<file path="src/rtl/pulse_train_pkg.sv">
// Shared types and defaults for the pulse train generator.
package pulse_train_pkg;

  localparam int PTG_CW_DEF = 8;

  typedef enum logic [1:0] {
    IDLE = 2'd0,
    HIGH = 2'd1,
    LOW  = 2'd2,
    FIN  = 2'd3
  } ptg_state_t;

endpackage

</file>
<file path="src/rtl/ptg_down_cnt.sv">
// Loadable CW-bit down-counter with a zero flag; holds at zero instead of wrapping.
module ptg_down_cnt #(
  parameter int CW = 8
) (
  input  logic          clk,
  input  logic          rst_n,
  input  logic          load,
  input  logic [CW-1:0] load_val,
  input  logic          en,
  output logic          zero
);

  logic [CW-1:0] cnt_q;

  always_ff @(posedge clk) begin
    if (!rst_n)                  cnt_q <= '0;
    else if (load)               cnt_q <= load_val;
    else if (en && cnt_q != '0)  cnt_q <= cnt_q - CW'(1);
  end

  assign zero = (cnt_q == '0);

endmodule

</file>
<file path="src/rtl/pulse_train_gen.sv">
// Generates N high pulses of programmable high/low widths from a single start
// request, with busy/done status and a per-pulse rise strobe.
module pulse_train_gen
  import pulse_train_pkg::*;
#(
  parameter int CW = PTG_CW_DEF
) (
  input  logic          c,
  input  logic          rst_n,
  input  logic          start,
  input  logic          abort,
  input  logic [CW-1:0] n_pulses,
  input  logic [CW-1:0] hi_len,
  input  logic [CW-1:0] lo_len,
  output logic          o,
  output logic          rise,
  output logic          busy,
  output logic          done
);

  ptg_state_t    state_q, state_d;
  logic [CW-1:0] hi_q, lo_q, hi_clamp, lo_clamp;
  logic          o_q, rise_q, busy_q, done_q;
  logic          cfg_ld;
  logic          ph_load, ph_en, ph_zero;
  logic [CW-1:0] ph_val;
  logic          pc_load, pc_en, pc_zero;
  logic [CW-1:0] pc_val;

  // A zero width would otherwise make a phase vanish; treat it as one cycle.
  assign hi_clamp = (hi_len == '0) ? CW'(1) : hi_len;
  assign lo_clamp = (lo_len == '0) ? CW'(1) : lo_len;

  always_comb begin
    state_d = state_q;
    cfg_ld  = 1'b0;
    ph_load = 1'b0;
    ph_val  = '0;
    ph_en   = 1'b0;
    pc_load = 1'b0;
    pc_val  = '0;
    pc_en   = 1'b0;
    case (state_q)
      IDLE: begin
        if (start && !abort) begin
          cfg_ld = 1'b1;
          if (n_pulses != '0) begin
            state_d = HIGH;
            ph_load = 1'b1;
            ph_val  = hi_clamp - CW'(1);
            pc_load = 1'b1;
            pc_val  = n_pulses - CW'(1);
          end else begin
            state_d = FIN;
          end
        end
      end
      HIGH: begin
        if (abort) begin
          state_d = IDLE;
        end else if (ph_zero) begin
          state_d = LOW;
          ph_load = 1'b1;
          ph_val  = lo_q - CW'(1);
        end else begin
          ph_en = 1'b1;
        end
      end
      LOW: begin
        if (abort) begin
          state_d = IDLE;
        end else if (ph_zero) begin
          // The pulse counter holds the number of pulses still to emit.
          if (!pc_zero) begin
            state_d = HIGH;
            ph_load = 1'b1;
            ph_val  = hi_q - CW'(1);
            pc_en   = 1'b1;
          end else begin
            state_d = FIN;
          end
        end else begin
          ph_en = 1'b1;
        end
      end
      FIN:     state_d = IDLE;
      default: state_d = IDLE;
    endcase
  end

  always_ff @(posedge c) begin
    if (!rst_n) begin
      state_q <= IDLE;
      hi_q    <= '0;
      lo_q    <= '0;
      o_q     <= 1'b0;
      rise_q  <= 1'b0;
      busy_q  <= 1'b0;
      done_q  <= 1'b0;
    end else begin
      state_q <= state_d;
      o_q     <= (state_d == HIGH);
      rise_q  <= (state_d == HIGH) && (state_q != HIGH);
      busy_q  <= (state_d == HIGH) || (state_d == LOW);
      done_q  <= (state_d == FIN);
      if (cfg_ld) begin
        hi_q <= hi_clamp;
        lo_q <= lo_clamp;
      end
    end
  end

  ptg_down_cnt #(.CW(CW)) u_phase_cnt (
    .clk(c), .rst_n(rst_n), .load(ph_load), .load_val(ph_val), .en(ph_en), .zero(ph_zero)
  );

  ptg_down_cnt #(.CW(CW)) u_pulse_cnt (
    .clk(c), .rst_n(rst_n), .load(pc_load), .load_val(pc_val), .en(pc_en), .zero(pc_zero)
  );

  assign o    = o_q;
  assign rise = rise_q;
  assign busy = busy_q;
  assign done = done_q;

endmodule

</file>
<file path="config.mk">
export PLATFORM = ihp-sg13g2
export DESIGN_NAME = pulse_train_gen
export DESIGN_NICKNAME = d
export VERILOG_FILES = /design/src/rtl/pulse_train_pkg.sv /design/src/rtl/ptg_down_cnt.sv /design/src/rtl/pulse_train_gen.sv
export SDC_FILE = /design/constraint.sdc
export NUM_CORES = 1
export LEC_CHECK = 0
export BUFFER_PORTS_ARGS = -buffer_cell sg13g2_buf_2
export CORE_ASPECT_RATIO = 0.6
export CORE_UTILIZATION = 60
export DETAILED_ROUTE_END_ITERATION = 10
export PLACE_DENSITY = 0.83
export SYNTH_ARGS = -nofsm -noshare
export SYNTH_HDL_FRONTEND = slang
export SYNTH_HIERARCHICAL = 1
export SYNTH_SLANG_ARGS = --single-unit
</file>
<file path="constraint.sdc">
create_clock -name c -period 5.2 [get_ports c]
set_input_delay 0.26 -clock c [delete_from_list [all_inputs] [get_ports c]]
set_output_delay 0.26 -clock c [all_outputs]
set_load 0.03 [all_outputs]
</file>
==> metrics.yaml, run 1 <==
run_status:
  status: "complete, no violations"
grt:
  grt_max_degree: 9
  grt_first_pass_wirelength_mm: 14.7
  grt.total_usage_pct: 8.18
  antenna_found_initial: 0
  grt-ovfl-total: 0
  grt_pass1_vias: 2559
clock_tree:
  cts.htree.levels: 3
  cts_tree: "built"
  clockBufferDepth: 2
  clockRootBuffer: "buf_4"
  postCtsSetupRepairBufs: 0
  cts_sinks: 38
  cts-resized-gates: 0
  clkLatencyLatePin_ns: 0.22
  cts_buffers: 9
  path_clk_slew_ns: 0.04
  hold_buffers: 0
pwr:
  leakagePower_nw: 139
  p_sw_mw: 0.143
  p_comb_share_pct: 17.0
  p_seq_share_pct: 63.6
  internal_power_mw: 0.531
  clockPowerShare_pct: 19.4
  max-vdd-ir-drop_mv: 1.90
  switching_share_pct: 21.2
  power.density_nw_per_um2: 124
  finalPower_mw: 0.674
hold_path:
  holdPathStages: 3
  holdCritStartpoint: "lo_len[0]"
  hp-class: "primary input to register"
  timing.hold.worst_endpoint: "lo_q[0]"
critical_path:
  timing.rr.end: "u_phase_cnt/cnt_q[3]"
  cp-end-kind: "register"
  crit_fanout: 8
  worst_path_max_delay_cell: "nand4_1"
  rr_startpoint: "u_phase_cnt/cnt_q[3]"
  startpoint_type: "register"
  crit_required_ns: 5.30
  cpMostUsedCell: "o21ai_1"
  cp_top_family: "simple AND/OR/NAND/NOR gates"
  slowest_delay_ns: 0.33
  crit_buf_inv: 2
  crit_chain: "nor2_2 > nand4_1 > nor2_1 > nor2b_1 > o21ai_1 > a22oi_1 > a21o_1 > inv_1 > buf_1 > o21ai_1 > a21oi_1"
  reg2reg_depth: 11
  ff2ff_setup_slack_ns: 2.90
  setup.worst_path.class: "register to register"
  worstPathArrival_ns: 2.39
logic_synthesis:
  synthesis.area_um2: 4740
  ys_seq_elements: 38
  yosys-top-cells-count: "dfrbpq_1 (38), o21ai_1 (34), a21oi_1 (30)"
  ys_warn_count: 5
  yosys.area.top_type: "dfrbpq_1"
  yosysMostFrequentCell: "dfrbpq_1"
  synthTopCellsByArea: "dfrbpq_1 (39%), mux2_1 (6.9%), o21ai_1 (6.5%)"
  ys_seq_area_share_pct: 39.3
  synth.lib_cells_used.distinct: 33
  dominantRegCellSynth: "dfrbpq_1"
  synth.avg_cell_area_um2: 14.8
  synth_top_cell_area_share_pct: 39.3
  syn_inst: 321
timing:
  setup_viol_count_final: 0
  fin_ws_ns: 2.90
  period_needed_ns: 2.30
  slew_violations: 0
  fin_setup_tns_ns: 0
  hold_viol_final: 0
  drv_fanout: 0
  rsz0062_at_grt: "false"
  max_freq_ghz: 0.436
  fin_crit_sh_pct: 44.2
  fin_skew_ns: 0.00536
  maxSlewHeadroom_pct: 80.0
  tightest_slew_ns: 0.501
cells_and_area:
  multi_input_area_um2: 2670
  final_nets: 430
  syn_to_final_growth_pct: 14.6
  fill_cells: 375
  antenna_cells: 0
  drive_gt1_share_pct: 12.9
  final_util_pct: 74.0
  regArea_um2: 1860
floorplan:
  placementRows: 17
  dieHeight_um: 104
  die_w_um: 150
  coreArea_um2: 7340
  dieArea_um2: 15600
  n_tap_cell: 0
  initial_utilization_pct: 64.6
  io_pins: 32
routing:
  via_per_inst: 6.04
  drt_iter0_drc: 232
  drt_pass1_iterations: 4
  drt_wl_total_mm: 8.90
  drc_errors: 0
  wl_per_cell_um: 22.1
  vias: 2429
  drtAntennaViolNets: 0
place:
  portBuffers: 31
  place_congestion: 0.509
  dpl.hpwl_mm: 7.15
  dp_slack_ns: 3.00
job:
  cap_violations: 0
-- per-stage QoR --
step	cell area, um2	std cells	hold WS (ns)
3_5_place_dp	5290	391	0.342
4_1_cts	5430	402	0.215
5_1_grt	5430	402	0.215
3_3_place_gp	5290	391	0.343
2_1_floorplan	5000	356	0.317
6_report	5430	402	0.226
-- flip-flops by register name, indices dropped and copies added, names as in the netlist --
register / flops
u_pulse_cnt/cnt_q: 8
state_q: 2
hi_q: 8
busy: 1
o: 1
lo_q: 8
rise: 1
u_phase_cnt/cnt_q: 8
done: 1
-- worst reg2reg max path, stage by stage, from the launching register on --
cell	delay, ns
dfrbpq_1	0.21
nor2_2	0.12
nand4_1	0.33
nor2_1	0.29
nor2b_1	0.16
o21ai_1	0.07
a22oi_1	0.23
a21o_1	0.28
inv_1	0.10
buf_1	0.15
o21ai_1	0.17
a21oi_1	0.06
-- power by group through the flow --
stage	Sequential (mW)	Combinational, mW	Clock [mW]
after floorplan	0.432	0.0799	0
after global placement	0.433	0.109	0
after detailed placement	0.433	0.112	0
after CTS	0.428	0.113	0.134
after global routing	0.430	0.127	0.145
final	0.428	0.115	0.131
-- routing by layer --
| metal | vias up | GRT usage (%) | wire (um) |
|---|---|---|---|
| Metal2 | 1045 | 18.4 | 4090 |
| Metal5 | - | 0 | 8 |
| Metal4 | 4 | 0.0591 | 393 |
| Metal1 | 1302 | - | - |
| Metal3 | 78 | 14.7 | 4410 |
-- cells by family (layout without fill, tap and decap cells) --
logic type,count (synthesis),in the layout,share of synthesized area [%]
flip-flops,38,38,39.3
multiplexers,18,18,6.89
AND/OR/NAND/NOR,143,143,30.3
XOR/XNOR,10,10,3.06
other,3,38,0.459
buffers and inverters,30,76,4.06
AO/OA/AOI/OAI,79,79,16.0
-- cells in the final DEF, fill, tap and decap left out, types with 13 or more instances in the layout --
cell	instances
buf_2	31
a21oi_1	30
nor2b_1	13
nor3_1	15
nand4_1	13
buf_1	13
tiehi	38
dfrbpq_1	38
and2_1	25
inv_1	23
mux2_1	18
o21ai_1	34
-- how the worst max path moves through the flow --
stage                              start              endpoint  slack, ns  cells after the start
floorplan           u_phase_cnt/cnt_q[1]  u_pulse_cnt/cnt_q[5]       3.34                      9
global placement    u_phase_cnt/cnt_q[1]  u_phase_cnt/cnt_q[4]       3.07                     11
detailed placement  u_phase_cnt/cnt_q[3]  u_phase_cnt/cnt_q[3]       3.00                     11
CTS                 u_phase_cnt/cnt_q[3]  u_phase_cnt/cnt_q[3]       2.97                     11
global route        u_phase_cnt/cnt_q[3]  u_phase_cnt/cnt_q[4]       2.70                     11
finish              u_phase_cnt/cnt_q[3]  u_phase_cnt/cnt_q[3]       2.90                     11
-- area by class of cell --
class | count | area share, %
Clock buffer | 9 | 2.40
Inverter | 21 | 2.10
Clock inverter | 2 | 0.200
Tie cell | 38 | 5.08
Multi-Input combinational cell | 250 | 49.0
Sequential cell | 38 | 34.3
Timing Repair Buffer | 44 | 6.91
No activity file was read; power rests on OpenSTA's default activity.
==> run 2, diff against run 1 <==
--- a/config.mk
+++ b/config.mk
@@ -5,11 +5,12 @@
 export SDC_FILE = /design/constraint.sdc
 export NUM_CORES = 1
 export LEC_CHECK = 0
+export ABC_AREA = 1
 export BUFFER_PORTS_ARGS = -buffer_cell sg13g2_buf_2
 export CORE_ASPECT_RATIO = 0.6
-export CORE_UTILIZATION = 60
+export CORE_UTILIZATION = 54
 export DETAILED_ROUTE_END_ITERATION = 10
-export PLACE_DENSITY = 0.83
+export PLACE_DENSITY = 0.79
 export SYNTH_ARGS = -nofsm -noshare
 export SYNTH_HDL_FRONTEND = slang
 export SYNTH_HIERARCHICAL = 1
==> constraint.sdc (replaced) <==
create_clock -name c -period 2.05 [get_ports c]
set_input_delay 0.1025 -clock c [delete_from_list [all_inputs] [get_ports c]]
set_output_delay 0.1025 -clock c [all_outputs]
set_load 0.03 [all_outputs]
==> run 2 against run 1 <==
Net effect: utilization is 7.1 points lower; wire length is 5.0% higher; maximum frequency is 22% higher; die area is 7.0% higher.
==> metrics.yaml, run 2 <==
floorplan:
  coreArea_um2: 8160  # +11%
  dieHeight_um: 107  # +3.2%
  initial_utilization_pct: 57.4  # -7.2 points
  io_pins: 32  # unchanged
  dieArea_um2: 16600  # +7.0%
  n_tap_cell: 0  # unchanged
  die_w_um: 155  # +3.7%
  placementRows: 18  # +1
logic_synthesis:
  synth.lib_cells_used.distinct: 24  # -27%
  yosys-top-cells-count: "inv_1 (64), nand2_1 (60), o21ai_1 (45)"
  synthesis.area_um2: 4690  # -1.1%
  syn_inst: 381  # +19%
  yosys.area.top_type: "dfrbpq_1"
  dominantRegCellSynth: "dfrbpq_1"
  synth.avg_cell_area_um2: 12.3  # -17%
  synthTopCellsByArea: "dfrbpq_1 (40%), nand2_1 (9.3%), o21ai_1 (8.7%)"
  ys_seq_elements: 38  # unchanged
  ys_seq_area_share_pct: 39.7  # +0.44 points
  yosysMostFrequentCell: "inv_1"
  ys_warn_count: 5  # unchanged
  synth_top_cell_area_share_pct: 39.7  # +0.44 points
grt:
  grt_pass1_vias: 2643  # +3.3%
  grt-ovfl-total: 0  # unchanged
  grt_max_degree: 9  # unchanged
  grt_first_pass_wirelength_mm: 15.2  # +3.8%
  antenna_found_initial: 0  # unchanged
  grt.total_usage_pct: 8.15  # -0.033 points
clock_tree:
  clockRootBuffer: "buf_4"
  clkLatencyLatePin_ns: 0.23  # about the same
  cts-resized-gates: 0  # unchanged
  cts.htree.levels: 3  # unchanged
  cts_buffers: 9  # unchanged
  cts_tree: "built"
  path_clk_slew_ns: 0.04  # about the same
  cts_sinks: 38  # unchanged
  clockBufferDepth: 2  # unchanged
pwr:
  p_sw_mw: 0.403  # +180%
  clockPowerShare_pct: 18.9  # -0.5 points
  p_comb_share_pct: 18.6  # +1.6 points
  leakagePower_nw: 187  # +34%
  switching_share_pct: 22.9  # +1.7 points
  power.density_nw_per_um2: 321  # +160%
  p_seq_share_pct: 62.5  # -1.1 points
  max-vdd-ir-drop_mv: 4.94  # +160%
  internal_power_mw: 1.35  # +150%
place:
  place_congestion: 0.472  # -7.2%
  dpl.hpwl_mm: 7.68  # +7.5%
  dp_cells: 456  # +17%
  dp_slack_ns: 0.0553  # -2.94 ns
  portBuffers: 31  # unchanged
critical_path:
  rr_startpoint: "u_phase_cnt/cnt_q[0]"
  ff2ff_setup_slack_ns: 0.16  # -2.74 ns
  crit_fanout: 4  # -4
  timing.rr.end: "u_phase_cnt/cnt_q[2]"
  setup.worst_path.class: "register to register"
  worstPathArrival_ns: 1.99  # -0.40 ns
  slowest_delay_ns: 0.21  # -0.12 ns
  cp-end-kind: "register"
  cpMostUsedCell: "nand2_1"
  crit_chain: "nor2_2 > nand3_1 > nor3_2 > nand3_1 > inv_1 > nand2_1 > nor2_2 > buf_1 > buf_1 > a22oi_1 > o21ai_1 > nand2_1 > o21ai_1 > nand2_1 > a21oi_1"
  worst_path_max_delay_cell: "dfrbpq_1"
  crit_required_ns: 2.15  # -3.15 ns
  startpoint_type: "register"
  reg2reg_depth: 15  # +4
  crit_buf_inv: 3  # +1
  cp_top_family: "simple AND/OR/NAND/NOR gates"
timing:
  fin_skew_ns: 0.00668  # +0.00132 ns
  hold_viol_final: 0  # unchanged
  slew_violations: 0  # unchanged
  period_needed_ns: 1.89  # -0.407 ns
  fin_setup_tns_ns: 0  # unchanged
  tightest_slew_ns: 0.329  # -0.172 ns
  setup_viol_count_final: 0  # unchanged
  holdWs_ns: 0.0715  # -0.155 ns
  maxSlewHeadroom_pct: 86.9  # +6.9 points
  drv_fanout: 0  # unchanged
  max_freq_ghz: 0.530  # +22%
  fin_ws_ns: 0.161  # -2.74 ns
  fin_crit_sh_pct: 92.1  # +48 points
routing:
  via_per_inst: 5.53  # -8.5%
  drtAntennaViolNets: 0  # unchanged
  drt_pass1_iterations: 4  # unchanged
  wl_per_cell_um: 19.7  # -11%
  vias: 2622  # +7.9%
  drt_wl_total_mm: 9.35  # +5.0%
  drc_errors: 0  # unchanged
  drt_iter0_drc: 140  # -40%
cells_and_area:
  drive_gt1_share_pct: 12.7  # -0.28 points
  syn_to_final_growth_pct: 16.6
  final_util_pct: 67.0  # -7.1 points
  fill_cells: 448  # +19%
  antenna_cells: 0  # unchanged
  most-common-layout-cells: "inv_1 (66), nand2_1 (60), o21ai_1 (45)"
  final_nets: 502  # +17%
  instances_no_fill: 474  # +18%
  mostFrequentLayoutCell: "inv_1"
hold_path:
  holdCritStartpoint: "lo_len[0]"
  hp-class: "primary input to register"
  holdPathStages: 3  # unchanged
  timing.hold.worst_endpoint: "lo_q[0]"
run_status:
  status: "complete, no violations"
job:
  cap_violations: 0  # unchanged
run 2: cell count changes after synthesis, moves of 5 or more:
cell / before / now
nand2_1: 5 / 60
inv_1: 21 / 64
nor2_1: 12 / 39
and2_1: 25 / 0
mux2_1: 18 / 0
nand3_1: 12 / 30
nor2b_1: 13 / 2
o21ai_1: 34 / 45
nand4_1: 13 / 4
and3_1: 6 / 0
nand2_2: 0 / 6
nand2b_1: 10 / 4
a22oi_1: 10 / 5
nor3_2: 0 / 5
run 2: cell type report:
class                      count  area [um2]  area share, %
clock buffer                   9         131           2.39
clock inverter                 2        10.9          0.199
inverter                      67         370           6.77
multi-input combinational    264        2350           43.0
sequential                    38        1860           34.1
tie                           38         276           5.04
timing repair buffer          56         464           8.50
run 2: repair_timing:
| item | CTS | global route |
|---|---|---|
| hold buffers | 0 | 0 |
| setup buffers | 0 | 7 |
| setup endpoints to repair | 0 | 12 |
run 2: cells by family after synthesis:
group	count (synthesis)	synth area share (%)
flip-flops	38	39.7
AND/OR/NAND/NOR	172	31.3
other	3	0.464
XOR/XNOR	8	2.48
buffers and inverters	76	9.64
AO/OA/AOI/OAI	84	16.4
run 2: layer usage:
layer / track usage, % / part of all wire (%) / wire length (um)
Metal3: 13.9 / 47 / 4380
Metal2: 19.4 / 48 / 4500
Metal5: 0 / 0 / 0
Metal4: 0 / 4.9 / 460
run 2: power groups by stage:
stage               logic [mW]  clock network, mW  registers (mW)
floorplan                0.217                  0            1.10
global placement         0.294                  0            1.11
detailed placement       0.309                  0            1.11
CTS                      0.310              0.341            1.10
global route             0.369              0.373            1.10
finish                   0.327              0.332            1.10
run 2: worst max path at each step:
stage	from	to	slack, ns	depth (start not counted)
after floorplan	u_phase_cnt/cnt_q[0]	u_phase_cnt/cnt_q[3]	0.39	13
after global placement	u_phase_cnt/cnt_q[0]	u_phase_cnt/cnt_q[1]	0.24	14
final	u_phase_cnt/cnt_q[0]	u_phase_cnt/cnt_q[2]	0.16	15
after detailed placement	u_phase_cnt/cnt_q[0]	u_phase_cnt/cnt_q[1]	0.06	14
after CTS	u_phase_cnt/cnt_q[0]	u_phase_cnt/cnt_q[3]	0.03	14
after global routing	u_phase_cnt/cnt_q[0]	u_phase_cnt/cnt_q[3]	-0.02	14
run 2: worst register-to-register path: stages, from the launching register on:
cell and delay [ns]:
dfrbpq_1 0.21, nor2_2 0.12, nand3_1 0.19, nor3_2 0.15, nand3_1 0.14, inv_1 0.10
nand2_1 0.10, nor2_2 0.10, buf_1 0.11, buf_1 0.12, a22oi_1 0.07, o21ai_1 0.08
nand2_1 0.08, o21ai_1 0.05, nand2_1 0.07, a21oi_1 0.06
run 2: metrics by stage:
| step | cell area [um2] | power, mW |
|---|---|---|
| floorplan | 4940 | 1.32 |
| global placement | 5270 | 1.40 |
| detailed placement | 5270 | 1.42 |
| CTS | 5420 | 1.75 |
| global route | 5470 | 1.84 |
| finish | 5470 | 1.76 |
==> run 3, diff against run 2 <==
--- a/config.mk
+++ b/config.mk
@@ -11,6 +11,7 @@
 export CORE_UTILIZATION = 54
 export DETAILED_ROUTE_END_ITERATION = 10
 export PLACE_DENSITY = 0.79
+export RECOVER_POWER = 100
 export SYNTH_ARGS = -nofsm -noshare
 export SYNTH_HDL_FRONTEND = slang
 export SYNTH_HIERARCHICAL = 1
==> run 3 against run 2 <==
Net effect: critical path depth shrank 1; clock skew barely moved; die area did not move; count of clock-buffer cells in the layout did not move; flip-flop and latch count stayed put; final cell count did not move; first-iteration DRC count up 6.4%; critical path type unchanged; highest routed layer unchanged.
==> metrics.yaml, run 3 (synthesized netlist as in run 2, its figures left out) <==
timing:
  drv_fanout: 0  # unchanged
  slew_violations: 0  # unchanged
  setup_viol_count_final: 0  # unchanged
  max_freq_ghz: 0.531  # +0.24%
  fin_setup_tns_ns: 0  # unchanged
  tightest_slew_ns: 0.315  # -0.0135 ns
  holdWs_ns: 0.0689  # -0.00261 ns
  period_needed_ns: 1.88  # -0.00456 ns
  hold_viol_final: 0  # unchanged
  fin_ws_ns: 0.166  # +0.00456 ns
  fin_crit_sh_pct: 91.9  # -0.22 points
  maxSlewHeadroom_pct: 87.4  # +0.54 points
  fin_skew_ns: 0.00715  # +0.000473 ns
cells_and_area:
  syn_to_final_growth_pct: 16.4
  drive_gt1_share_pct: 11.8  # -0.84 points
  instances_no_fill: 474  # unchanged
  mostFrequentLayoutCell: "inv_1"
  fill_cells: 452  # +0.89%
  finish.instance_area_um2: 5460  # -0.13%
  antenna_cells: 0  # unchanged
  final_nets: 502  # unchanged
  final_util_pct: 66.9  # -0.089 points
  most-common-layout-cells: "inv_1 (66), nand2_1 (60), o21ai_1 (45)"
floorplan:
  n_tap_cell: 0  # unchanged
  dieArea_um2: 16600  # unchanged
  initial_utilization_pct: 57.4  # unchanged
  die_w_um: 155  # unchanged
  dieHeight_um: 107  # unchanged
  coreArea_um2: 8160  # unchanged
  placementRows: 18  # unchanged
  io_pins: 32  # unchanged
critical_path:
  reg2reg_depth: 14  # -1
  rr_startpoint: "u_phase_cnt/cnt_q[0]"
  worstPathArrival_ns: 1.96  # -0.03 ns
  crit_required_ns: 2.13  # -0.02 ns
  ff2ff_setup_slack_ns: 0.17  # about the same
  cp-end-kind: "register"
  setup.worst_path.class: "register to register"
  timing.rr.end: "u_phase_cnt/cnt_q[3]"
  startpoint_type: "register"
  crit_fanout: 8  # +4
routing:
  drt_iter0_drc: 149  # +6.4%
  wl_metal4_um: 451  # -2.0%
  drc_errors: 0  # unchanged
  wirelength_metal2_mm: 4.53  # +0.67%
  metal3_length_mm: 4.36  # -0.48%
  wl_per_cell_um: 19.7  # about the same
  drt_pass1_iterations: 4  # unchanged
  via_per_inst: 5.53  # -0.11%
  vias: 2619  # -0.11%
  drt_wl_total_mm: 9.35  # about the same
  drtAntennaViolNets: 0  # unchanged
place:
  dpl_cell_area_um2: 5270  # unchanged
  place_congestion: 0.472  # unchanged
  dpl.hpwl_mm: 7.68  # unchanged
  dp_slack_ns: 0.0553  # unchanged
  portBuffers: 31  # unchanged
  dp_cells: 456  # unchanged
grt:
  grt_first_pass_wirelength_mm: 15.2  # unchanged
  grt_pass1_vias: 2643  # unchanged
  grt-ovfl-total: 0  # unchanged
  antenna_found_initial: 0  # unchanged
  grt.total_usage_pct: 8.15  # unchanged
  grt_max_degree: 9  # unchanged
hold_path:
  timing.hold.worst_endpoint: "lo_q[0]"
  holdPathStages: 3  # unchanged
  hp-class: "primary input to register"
  holdCritStartpoint: "lo_len[0]"
clock_tree:
  clkLatencyLatePin_ns: 0.23  # about the same
  clockBufferDepth: 2  # unchanged
  cts-resized-gates: 0  # unchanged
  clockRootBuffer: "buf_4"
  cts.htree.levels: 3  # unchanged
  cts_buffers: 9  # unchanged
  cts_tree: "built"
  path_clk_slew_ns: 0.05  # about the same
  cts_sinks: 38  # unchanged
pwr:
  power.density_nw_per_um2: 322  # about the same
  leakagePower_nw: 187  # -0.18%
  max-vdd-ir-drop_mv: 4.94  # -0.11%
  finalPower_mw: 1.76  # about the same
job:
  cap_violations: 0  # unchanged
run_status:
  status: "complete, no violations"
## run 3: cell count changes in the layout (fill, tap and decap cells not counted)
cell / delta
buf_1: +4
buf_2: -4
## run 3: how the worst max path moves through the flow
| stage | startpoint | to | depth (start not counted) |
|---|---|---|---|
| final | u_phase_cnt/cnt_q[0] | u_phase_cnt/cnt_q[3] | 14 |
| after global routing | u_phase_cnt/cnt_q[0] | u_phase_cnt/cnt_q[3] | 14 |
| after CTS | u_phase_cnt/cnt_q[0] | u_phase_cnt/cnt_q[3] | 14 |
| after detailed placement | u_phase_cnt/cnt_q[0] | u_phase_cnt/cnt_q[1] | 14 |
| after global placement | u_phase_cnt/cnt_q[0] | u_phase_cnt/cnt_q[1] | 14 |
| after floorplan | u_phase_cnt/cnt_q[0] | u_phase_cnt/cnt_q[3] | 13 |
## run 3: worst max-delay path: stages (launching register included)
cell and delay [ns]:
dfrbpq_1 0.21, nor2_2 0.12, nand3_1 0.19, nor3_2 0.15
nand3_1 0.14, inv_1 0.10, inv_1 0.05, nor3_2 0.11
inv_1 0.09, nand3_1 0.10, inv_2 0.09, buf_1 0.13
nand2_2 0.09, nor2_1 0.05, nor3_1 0.12
## run 3: area by class of cell
type                       count  area [um2]  share of cell area [%]
clock inverter                 2        10.9                   0.199
clock buffer                   9         131                    2.39
sequential                    38        1860                    34.1
inverter                      67         370                    6.78
multi-input combinational    264        2350                    43.1
tie                           38         276                    5.05
timing repair buffer          56         457                    8.37
## run 3: metal layers
| metal | share of wire, % | track usage [%] | up-vias |
|---|---|---|---|
| Metal5 | 0 | 0 | - |
| Metal4 | 4.8 | 0 | 0 |
| Metal3 | 47 | 13.9 | 100 |
| Metal2 | 49 | 19.4 | 1107 |
| Metal1 | - | - | 1412 |
## run 3: timing repair
item	4_1_cts	5_1_grt
endpoints found under the setup margin	0	12
setup buffers	0	7
hold buffers	0	0
## run 3: where the power goes
group	internal (mW)	switching (mW)	total, mW
clock network	0.164	0.169	0.333
registers	1.07	0.0264	1.10
logic	0.119	0.207	0.326
total	1.35	0.403	1.76
